$ cat config.mk
export PLATFORM = ihp-sg13g2
export DESIGN_NAME = pipe_ctrl
export DESIGN_NICKNAME = d
export VERILOG_FILES = /design/src/rtl/pipe_ctrl_pkg.sv /design/src/rtl/pipe_hazard_detect.sv /design/src/rtl/pipe_ctrl.sv
export SDC_FILE = /design/constraint.sdc
export NUM_CORES = 1
export LEC_CHECK = 0
export CORE_AREA = 18 18 81 84
export DETAILED_ROUTE_END_ITERATION = 12
export DIE_AREA = 0 0 99 102
export DONT_BUFFER_PORTS = 1
export HOLD_SLACK_MARGIN = 0.15
export PLACE_DENSITY = 0.45
export REMOVE_ABC_BUFFERS = 1
export SYNTH_ARGS = -nofsm -noshare
export SYNTH_HDL_FRONTEND = slang
export SYNTH_SLANG_ARGS = --single-unit
$ cat constraint.sdc
create_clock -name clk -period 1.35 [get_ports clk]
set_input_delay 0.0675 -clock clk [delete_from_list [all_inputs] [get_ports clk]]
set_output_delay 0.0675 -clock clk [all_outputs]
set_load 0.02 [all_outputs]
$ cat src/rtl/pipe_ctrl_pkg.sv
// -----------------------------------------------------------------------------
// pipe_ctrl_pkg
// Shared types and constants for the pipeline stall/flush sequencer.
//   state_t   : sequencer FSM states (RUN, MEM_WAIT, HALT)
//   NOP_INSTR : encoding loaded into IF/ID when it is flushed (addi x0,x0,0)
//   REG_X0    : architectural zero register index, never a real hazard source
// -----------------------------------------------------------------------------
package pipe_ctrl_pkg;

    typedef enum logic [1:0] {
        RUN      = 2'd0,
        MEM_WAIT = 2'd1,
        HALT     = 2'd2
    } state_t;

    localparam logic [31:0] NOP_INSTR = 32'h0000_0013;
    localparam logic [4:0]  REG_X0    = 5'd0;

endpackage : pipe_ctrl_pkg

$ cat src/rtl/pipe_hazard_detect.sv
// -----------------------------------------------------------------------------
// pipe_hazard_detect
// Purely combinational load-use hazard detector. Flags when the instruction in
// ID reads a register that the load currently in EX will write.
// Ports:
//   id_rs1, id_rs2           in  source register indices of the ID instruction
//   id_uses_rs1, id_uses_rs2 in  ID instruction actually reads rs1 / rs2
//   ex_rd                    in  destination index of the EX instruction
//   ex_mem_read              in  EX instruction is a load
//   load_use                 out one-bubble stall required
// -----------------------------------------------------------------------------
module pipe_hazard_detect
    import pipe_ctrl_pkg::*;
(
    input  logic [4:0] id_rs1,
    input  logic [4:0] id_rs2,
    input  logic       id_uses_rs1,
    input  logic       id_uses_rs2,
    input  logic [4:0] ex_rd,
    input  logic       ex_mem_read,
    output logic       load_use
);

    logic rs1_hit;
    logic rs2_hit;

    assign rs1_hit = id_uses_rs1 && (id_rs1 == ex_rd);
    assign rs2_hit = id_uses_rs2 && (id_rs2 == ex_rd);

    // Writes to x0 are discarded, so a load targeting x0 never creates a hazard.
    assign load_use = ex_mem_read && (ex_rd != REG_X0) && (rs1_hit || rs2_hit);

endmodule : pipe_hazard_detect

$ cat src/rtl/pipe_ctrl.sv
// -----------------------------------------------------------------------------
// pipe_ctrl
// Central stall/flush sequencer for the 5-stage pipeline. Detects load-use
// hazards, applies EX-resolved redirects and freezes the whole pipeline while
// data memory is busy, with a sticky fault if memory never answers.
//
// Optional feature: define PIPE_CTRL_PERF_EN to add three 32-bit wrapping
// performance counters (perf_stall_cnt, perf_flush_cnt, perf_wait_cnt).
//
// Parameters:
//   MEM_TIMEOUT : max consecutive wait cycles before fault (>= 1)
//   CNT_W       : wait counter width, 2**CNT_W > MEM_TIMEOUT
// Ports:
//   clk, rst                 clock, synchronous active-high reset
//   id_rs1/id_rs2            ID source indices
//   id_uses_rs1/id_uses_rs2  ID source-read enables
//   ex_rd, ex_mem_read       EX destination and load flag
//   ex_redirect              EX resolved a taken branch/jump
//   mem_req, mem_ready       MEM stage access pending / completing
//   pc_stall, if_id_stall    hold PC / IF/ID
//   if_id_flush              load NOP into IF/ID
//   id_ex_flush              bubble into ID/EX
//   ex_mem_flush             bubble into EX/MEM
//   freeze                   hold every pipeline register and the PC
//   mem_err                  sticky memory-timeout fault
// -----------------------------------------------------------------------------
module pipe_ctrl
    import pipe_ctrl_pkg::*;
#(
    parameter int MEM_TIMEOUT = 16,
    parameter int CNT_W       = 5
) (
    input  logic       clk,
    input  logic       rst,
    input  logic [4:0] id_rs1,
    input  logic [4:0] id_rs2,
    input  logic       id_uses_rs1,
    input  logic       id_uses_rs2,
    input  logic [4:0] ex_rd,
    input  logic       ex_mem_read,
    input  logic       ex_redirect,
    input  logic       mem_req,
    input  logic       mem_ready,
    output logic       pc_stall,
    output logic       if_id_stall,
    output logic       if_id_flush,
    output logic       id_ex_flush,
    output logic       ex_mem_flush,
    output logic       freeze,
`ifdef PIPE_CTRL_PERF_EN
    output logic [31:0] perf_stall_cnt,
    output logic [31:0] perf_flush_cnt,
    output logic [31:0] perf_wait_cnt,
`endif
    output logic       mem_err
);

    localparam logic [CNT_W-1:0] TIMEOUT_VAL = CNT_W'(MEM_TIMEOUT);

    state_t           state;
    state_t           state_next;
    logic [CNT_W-1:0] wait_cnt;
    logic [CNT_W-1:0] wait_cnt_next;
    logic             mem_err_next;
    logic             load_use;
    logic             apply_rules;

    pipe_hazard_detect u_hazard (
        .id_rs1      (id_rs1),
        .id_rs2      (id_rs2),
        .id_uses_rs1 (id_uses_rs1),
        .id_uses_rs2 (id_uses_rs2),
        .ex_rd       (ex_rd),
        .ex_mem_read (ex_mem_read),
        .load_use    (load_use)
    );

    // EX/MEM never needs a bubble outside reset, and reset already forces every
    // control output low while the register itself is cleared by rst.
    assign ex_mem_flush = 1'b0;

    // NOTE: every signal written below gets a default first, so no path leaves
    // one unassigned and no latch is inferred.
    always_comb begin
        state_next    = state;
        wait_cnt_next = wait_cnt;
        mem_err_next  = mem_err;
        apply_rules   = 1'b0;
        pc_stall      = 1'b0;
        if_id_stall   = 1'b0;
        if_id_flush   = 1'b0;
        id_ex_flush   = 1'b0;
        freeze        = 1'b0;

        if (rst) begin
            // Outputs stay at their zero defaults for the reset cycle.
            state_next    = RUN;
            wait_cnt_next = '0;
            mem_err_next  = 1'b0;
        end else begin
            unique case (state)
                RUN: begin
                    if (mem_req && !mem_ready) begin
                        freeze        = 1'b1;
                        state_next    = MEM_WAIT;
                        wait_cnt_next = CNT_W'(1);
                    end else begin
                        apply_rules = 1'b1;
                    end
                end
                MEM_WAIT: begin
                    if (mem_ready) begin
                        // Memory completes this edge, so the pipeline moves and
                        // the ordinary redirect/hazard rules take effect now.
                        apply_rules   = 1'b1;
                        state_next    = RUN;
                        wait_cnt_next = '0;
                    end else if (wait_cnt == TIMEOUT_VAL) begin
                        freeze       = 1'b1;
                        state_next   = HALT;
                        mem_err_next = 1'b1;
                    end else begin
                        freeze        = 1'b1;
                        wait_cnt_next = wait_cnt + CNT_W'(1);
                    end
                end
                HALT: begin
                    freeze       = 1'b1;
                    mem_err_next = 1'b1;
                end
                default: begin
                    state_next = RUN;
                end
            endcase

            if (apply_rules) begin
                if (ex_redirect) begin
                    // The ID instruction is squashed, so any hazard it carries
                    // is irrelevant; the PC must load the target.
                    if_id_flush = 1'b1;
                    id_ex_flush = 1'b1;
                end else if (load_use) begin
                    // Hold PC and IF/ID one cycle and insert a single bubble.
                    pc_stall    = 1'b1;
                    if_id_stall = 1'b1;
                    id_ex_flush = 1'b1;
                end
            end
        end
    end

    // NOTE: sequential state uses non-blocking assignments so every register
    // samples the pre-edge values, independent of statement order.
    always_ff @(posedge clk) begin
        state    <= state_next;
        wait_cnt <= wait_cnt_next;
        mem_err  <= mem_err_next;
    end

`ifdef PIPE_CTRL_PERF_EN
    // Each counter advances on the same edge its qualifying output is sampled.
    always_ff @(posedge clk) begin
        if (rst) begin
            perf_stall_cnt <= '0;
            perf_flush_cnt <= '0;
            perf_wait_cnt  <= '0;
        end else begin
            if (pc_stall)    perf_stall_cnt <= perf_stall_cnt + 32'd1;
            if (if_id_flush) perf_flush_cnt <= perf_flush_cnt + 32'd1;
            if (freeze)      perf_wait_cnt  <= perf_wait_cnt  + 32'd1;
        end
    end
`endif

endmodule : pipe_ctrl

==> metrics.md, run 1 <==
| Metric | Value |
|---|---|
| Final core occ | 0.324 |
| CP Capture Type | flip-flop |
| Peak supply drop | 0.00240 V |
| Metal4 global-route usage | 0 |
| Cells after synthesis | 86 |
| Gr usage total | 0.0373 |
| Gr busiest metal | Metal2 |
| Final-report setup violation count | 0 |
| Postcts setup bufs | 0 |
| Share of cells above drive strength 1 | 0.0928 |
| Status | completed |
| Layout Skew | 0.00726 ns |
| # clock sinks | 8 |
| Mapped Area | 0.00122 mm2 |
| Antenna Cells | 0 |
| Seq/Total Area, Yosys | 0.321 |
| Synth cell types | 29 |
| Die Area | 0.0101 mm2 |
| Worst endpoint required time | 1.40 ns |
| CTS max path bufs | 2 |
| Num CTS Buffers | 3 |
| Pleak | 169 nW |
| Placed Area | 0.00122 mm2 |
| Critical Path Fanout Max | 7 |
| Antenna violations before repair | 0 |
| Final cell count without fillers | 97 |
| Die width | 99 um |
| Core Region | 0.00401 mm2 |
| Final Hold Viols | 0 |
| GPL Wtd Cong | 0.506 |
| Setup ws final | 0.0797 ns |
| Maxcap violations | 0 |
| Resized cells post-CTS | 0 |
| Num ports | 30 |
| Synth warn | 1 |
| Post-synth top area share | 0.321 |
| Drt first pass iters | 4 |
| Crit path DAT | 1.32 ns |
| Remaining DRCs | 0 |
| Final min period | 1.27 ns |
| Power per standard cell area | 376 mW/mm2 |
| Hold Crit Depth | 4 |
| Congestion Overflow GR | 0 |
| Vias per inst | 6.09 |
| Worst setup path class | flip-flop to flip-flop |
| Tapcells | 0 |
| Post-synth top area cell | dfrbpq_1 |
| Fmax | 787 MHz |
| Port bufs | 0 |
| Tightest hold margin | 0.160 ns |
| Reg area | 392 um2 |
| Dpl ws | 0.400 ns |
| CP Launch Type | flip-flop |
| Site Rows | 17 |
| WL Metal4 | 35 um |
| H-tree lvl count | 1 |
| Fin crit share | 0.941 |
| Root buf cell | buf_2 |
| Final Power | 0.489 mW |
| Detail Route Metal3 WL | 1160 um |
| Initial Util | 0.305 |
| Dpl cells | 91 |
| Worst-skew pair later-pin latency | 0.16 ns |
| Multi-input gate area | 713 um2 |
| Worst Tran Pin Value | 0.257 ns |
| Length of routed wiring on Metal2 | 1360 um |
| Routing usage on Metal3 | 0.0661 |
| Reg2Reg Depth | 5 |
| DRT iter0 DRCs | 22 |
| DRT antenna net count | 0 |
| Slew Limit Fails | 0 |
| Relative slew slack | 0.897 |
| RSZ-0062 raised after global routing | false |
| Number of synthesized register bits | 8 |
| Wire length per cell | 26.3 um |
| CTS tree | built |
| Metal2 GRT Util | 0.0846 |
| Hold Crit Class | primary input to flip-flop |
| Die height | 102 um |
| Clock slew at reported path FFs | 0.06 ns |
| Mean Syn Cell Area | 14.2 um2 |
| Post-DP HPWL | 2020 um |
| Largest net degree at the start of global routing | 9 |
| Area contributors post-synth | dfrbpq_1 32%, xor2_1 9.5%, o21ai_1 5.9%, nor4_1 5.3%, a21oi_1 4.5% |
| First-pass GRT wire length | 3950 um |
| Final Net Count | 122 |
| Layout fillers | 282 |
| Final setup TNS | 0 ns |
| Cts hold-fix bufs | 3 |
| Vias in the first global route | 635 |
| Total Wirelength | 2550 um |
| Vias post-DR | 591 |
| Max-fanout violation count | 0 |
| Final instance area | 0.00130 mm2 |
| Area grow syn2layout | 6.54% |
[metal layers]
layer / vias up / part of all wire
Metal1: 317 / -
Metal2: 268 / 0.53
Metal3: 6 / 0.45
Metal4: 0 / 0.014
Metal5: - / 0
[report_power, final]
part           switching [mW]  internal [mW]
clock                  0.0595         0.0442
combinational          0.0296         0.0288
sequential            0.00305          0.323
[synthesized netlist by cell type]
library cell  instances
nor2b_2               2
nor3_1                5
nand4_1               2
nor3_2                1
dfrbpq_1              8
nor2_1                6
a22oi_1               1
mux2_1                2
nand2b_1              1
o21ai_1               8
inv_2                 1
nand2_1               1
tielo                 1
nand3_1               2
or2_1                 1
a221oi_1              2
xnor2_1               2
nor2b_1               1
nand2b_2              2
nor4_1                6
and2_1                3
and3_1                2
or3_1                 1
xor2_1                8
inv_1                 6
a21oi_1               6
buf_8                 2
tiehi                 1
buf_1                 2
[path summary, 6_finish.rpt]
kind               startpoint          end  slack [ns]
setup reg to reg  wait_cnt[1]  wait_cnt[2]        0.08
setup / recovery  wait_cnt[1]  wait_cnt[2]        0.08
hold / removal      mem_ready  wait_cnt[4]        0.16
hold reg to reg   wait_cnt[3]  wait_cnt[3]        0.36
[cell type report]
cell class / instances / area share
clock buffer: 3 / 0.0209
inverter: 7 / 0.0307
multi-input combinational: 65 / 0.548
sequential: 8 / 0.301
tie: 9 / 0.0502
timing repair buffer: 5 / 0.0488
[logic make-up (layout without fill, tap and decap cells)]
family / after synthesis / count (layout) / share of synthesized area
and+or+nand+nor: 36 / 36 / 0.299
AOI/OAI and AO/OA: 17 / 17 / 0.137
buffers and inverters: 11 / 15 / 0.0832
xor gates and xnor gates: 10 / 10 / 0.119
DFF: 8 / 8 / 0.321
other: 2 / 9 / 0.0119
muxes: 2 / 2 / 0.0297
[state kept, by name, indices dropped and copies added (netlist names)]
signal / count
state: 2
wait_cnt: 5
mem_err: 1
[worst max-delay path: stages, from the launching register on]
cell and delay (ns):
dfrbpq_1 0.23, or3_1 0.20, nor3_2 0.17, o21ai_1 0.11
a21oi_1 0.08, dlygate4sd3_1 0.37
[layout by cell type, fill, tap and decap left out]
cell           count
nand3_1            2
nand2b_2           2
inv_2              1
o21ai_1            8
xnor2_1            2
or3_1              1
and3_1             2
nor2b_2            2
dlygate4sd3_1      3
nor4_1             6
nand2_1            1
dfrbpq_1           8
nand4_1            2
nor3_2             1
or2_1              1
a21oi_1            6
buf_1              2
nor2_1             6
nand2b_1           1
nor3_1             5
a221oi_1           2
inv_1              6
a22oi_1            1
nor2b_1            1
buf_2              3
tiehi              8
tielo              1
mux2_1             2
xor2_1             8
and2_1             3
Power figures use the tool's default switching activity.
==> run 2, diff against run 1 <==
--- a/config.mk
+++ b/config.mk
@@ -11,6 +11,7 @@
 export DONT_BUFFER_PORTS = 1
 export HOLD_SLACK_MARGIN = 0.15
 export PLACE_DENSITY = 0.45
+export RECOVER_POWER = 100
 export REMOVE_ABC_BUFFERS = 1
 export SYNTH_ARGS = -nofsm -noshare
 export SYNTH_HDL_FRONTEND = slang
==> run 2 against run 1 <==
- utilization down 0.090 points
- sequential share of layout area up 0.084 points
- sequential power is essentially flat
- critical path depth stayed put
- cell count stayed put
- sequential cell count unchanged
- via count increased by 0.51%
- worst setup slack worse by 0.0020 ns
- non-clock buffer count is the same
- combinational power shrank 0.9%
- die area did not move
- critical endpoint unchanged
- highest routed layer unchanged
==> metrics.md, run 2 (synthesis results as in run 1) <==
| Metric | Value |
|---|---|
| Status | completed |
| Final min period | 1.27 ns (+0.00198 ns) |
| Layout fillers | 282 (unchanged) |
| Crit-path leading delay family | simple AND/OR/NAND/NOR gates |
| Multi-input gate area | 709 um2 (-0.51%) |
| Pleak | 170 nW (+0.19%) |
| Dpl ws | 0.400 ns (unchanged) |
| Final Hold Viols | 0 (unchanged) |
| # clock sinks | 8 (unchanged) |
| CTS max path bufs | 2 (unchanged) |
| Power per standard cell area | 376 mW/mm2 (+0.20%) |
| Max-fanout violation count | 0 (unchanged) |
| CP max-delay cell | dlygate4sd3_1 |
| Layout Skew | 0.00727 ns (+0.0000128 ns) |
| Crit path DAT | 1.32 ns (about the same) |
| Hold Crit Class | primary input to flip-flop |
| DRT antenna net count | 0 (unchanged) |
| Placed Area | 0.00122 mm2 (unchanged) |
| Hold Crit Depth | 4 (unchanged) |
| Final instance area | 0.00130 mm2 (-0.28%) |
| Slew Limit Fails | 0 (unchanged) |
| Reg2Reg Depth | 5 (unchanged) |
| Cts hold-fix bufs | 3 (unchanged) |
| Most flop-heavy register | wait_cnt |
| Fin crit share | 0.942 (+0.00147) |
| Worst Tran Pin Value | 0.257 ns (+0.00000310 ns) |
| Congestion Overflow GR | 0 (unchanged) |
| Detail Route Metal3 WL | 1160 um (+0.26%) |
| WL Metal4 | 30 um (-14%) |
| CP Capture Type | flip-flop |
| Core Region | 0.00401 mm2 (unchanged) |
| Max incr delay on CP | 0.37 ns (about the same) |
| Critical Path Fanout Max | 7 (unchanged) |
| Post-DP HPWL | 2020 um (unchanged) |
| Worst-skew pair later-pin latency | 0.16 ns (about the same) |
| Wire length per cell | 26.3 um (-0.12%) |
| Final-report setup violation count | 0 (unchanged) |
| Largest register FFs | 5 (unchanged) |
| Fmax | 786 MHz (-0.16%) |
| Worst endpoint required time | 1.40 ns (about the same) |
| Site Rows | 17 (unchanged) |
| Setup ws final | 0.0778 ns (-0.00199 ns) |
| Share of cells above drive strength 1 | 0.0825 (-0.0103) |
| Maxcap violations | 0 (unchanged) |
| Tapcells | 0 (unchanged) |
| Regs by FF count | wait_cnt: 5 flops, state: 2 flops, mem_err: 1 flops |
| Final setup TNS | 0 ns (unchanged) |
| Num CTS Buffers | 3 (unchanged) |
| Die Area | 0.0101 mm2 (unchanged) |
| Relative slew slack | 0.897 (about the same) |
| Vias per inst | 6.12 (+0.51%) |
| Vias post-DR | 594 (+0.51%) |
| Clock slew at reported path FFs | 0.06 ns (about the same) |
| Resized cells post-CTS | 0 (unchanged) |
| Antenna violations before repair | 0 (unchanged) |
| Gr usage total | 0.0373 (unchanged) |
| CTS tree | built |
| Initial Util | 0.305 (unchanged) |
| Worst setup path class | flip-flop to flip-flop |
| First-pass GRT wire length | 3950 um (unchanged) |
| Postcts setup bufs | 0 (unchanged) |
| H-tree lvl count | 1 (unchanged) |
| Drt first pass iters | 4 (unchanged) |
| Crit path cell chain | or3_1, nor3_2, o21ai_1, a21oi_1, dlygate4sd3_1 |
| Reg area | 392 um2 (unchanged) |
| CP Buf/Inv Count | 1 (unchanged) |
| Peak supply drop | 0.00240 V (about the same) |
| Num ports | 30 (unchanged) |
| Total Wirelength | 2550 um (-0.12%) |
| Remaining DRCs | 0 (unchanged) |
| Port bufs | 0 (unchanged) |
| Antenna Cells | 0 (unchanged) |
| Die width | 99 um (unchanged) |
| CP Launch Type | flip-flop |
| GPL Wtd Cong | 0.506 (unchanged) |
| Final Net Count | 122 (unchanged) |
| Length of routed wiring on Metal2 | 1360 um (unchanged) |
| Largest net degree at the start of global routing | 9 (unchanged) |
| Die height | 102 um (unchanged) |
| DRT iter0 DRCs | 23 (+4.5%) |
| Crit path depth | 5 (unchanged) |
| Root buf cell | buf_2 |
| RSZ-0062 raised after global routing | false |
| Vias in the first global route | 635 (unchanged) |
| Area grow syn2layout | 6.24% |
| Commonest cells after routing, fill and taps aside | 8 x o21ai_1, 8 x xor2_1, 8 x dfrbpq_1, 8 x tiehi |
-- run 2: changes by cell type in the layout (fill, tap and decap cells not counted) --
cell     previous run  this run
nor2b_1             1         2
nor2b_2             2         1
-- run 2: worst paths after layout --
| check | startpoint | endpoint | slack, ns |
|---|---|---|---|
| worst min register to register | wait_cnt[3] | wait_cnt[3] | 0.36 |
| worst max register to register | wait_cnt[1] | wait_cnt[2] | 0.08 |
| worst max-delay path | wait_cnt[1] | wait_cnt[2] | 0.08 |
| worst min-delay path | mem_ready | wait_cnt[4] | 0.16 |
-- run 2: final cells by class --
| class | instances | share of cell area |
|---|---|---|
| Clock buffer | 3 | 0.0210 |
| Inverter | 7 | 0.0308 |
| Multi-Input combinational cell | 65 | 0.547 |
| Sequential cell | 8 | 0.302 |
| Tie cell | 9 | 0.0503 |
| Timing Repair Buffer | 5 | 0.0490 |
-- run 2: metrics by stage --
stage / total power [mW] / util / hold slack [ns] / cells
after floorplan: 0.376 / - / 0.120 / 89
after global placement: 0.383 / 0.305 / 0.126 / 91
after detailed placement: 0.383 / 0.305 / 0.127 / 91
after CTS: 0.492 / 0.324 / 0.158 / 97
after global routing: 0.511 / 0.324 / 0.164 / 97
final: 0.488 / 0.324 / 0.160 / 97
-- run 2: worst register-to-register path: stages, from the launching register on --
cell and delay [ns]:
dfrbpq_1 0.23, or3_1 0.20, nor3_2 0.17, o21ai_1 0.11, a21oi_1 0.08, dlygate4sd3_1 0.37
-- run 2: layer usage --
metal / vias to the layer above / GRT usage / part of all wire
Metal3: 8 / 0.0661 / 0.45
Metal1: 317 / - / -
Metal4: 0 / 0 / 0.012
Metal2: 269 / 0.0846 / 0.53
Metal5: - / 0 / 0
-- run 2: power breakdown --
group          internal (mW)  total (mW)  switching, mW
Clock                 0.0442       0.104         0.0596
Sequential             0.323       0.326        0.00301
Combinational         0.0284      0.0579         0.0295
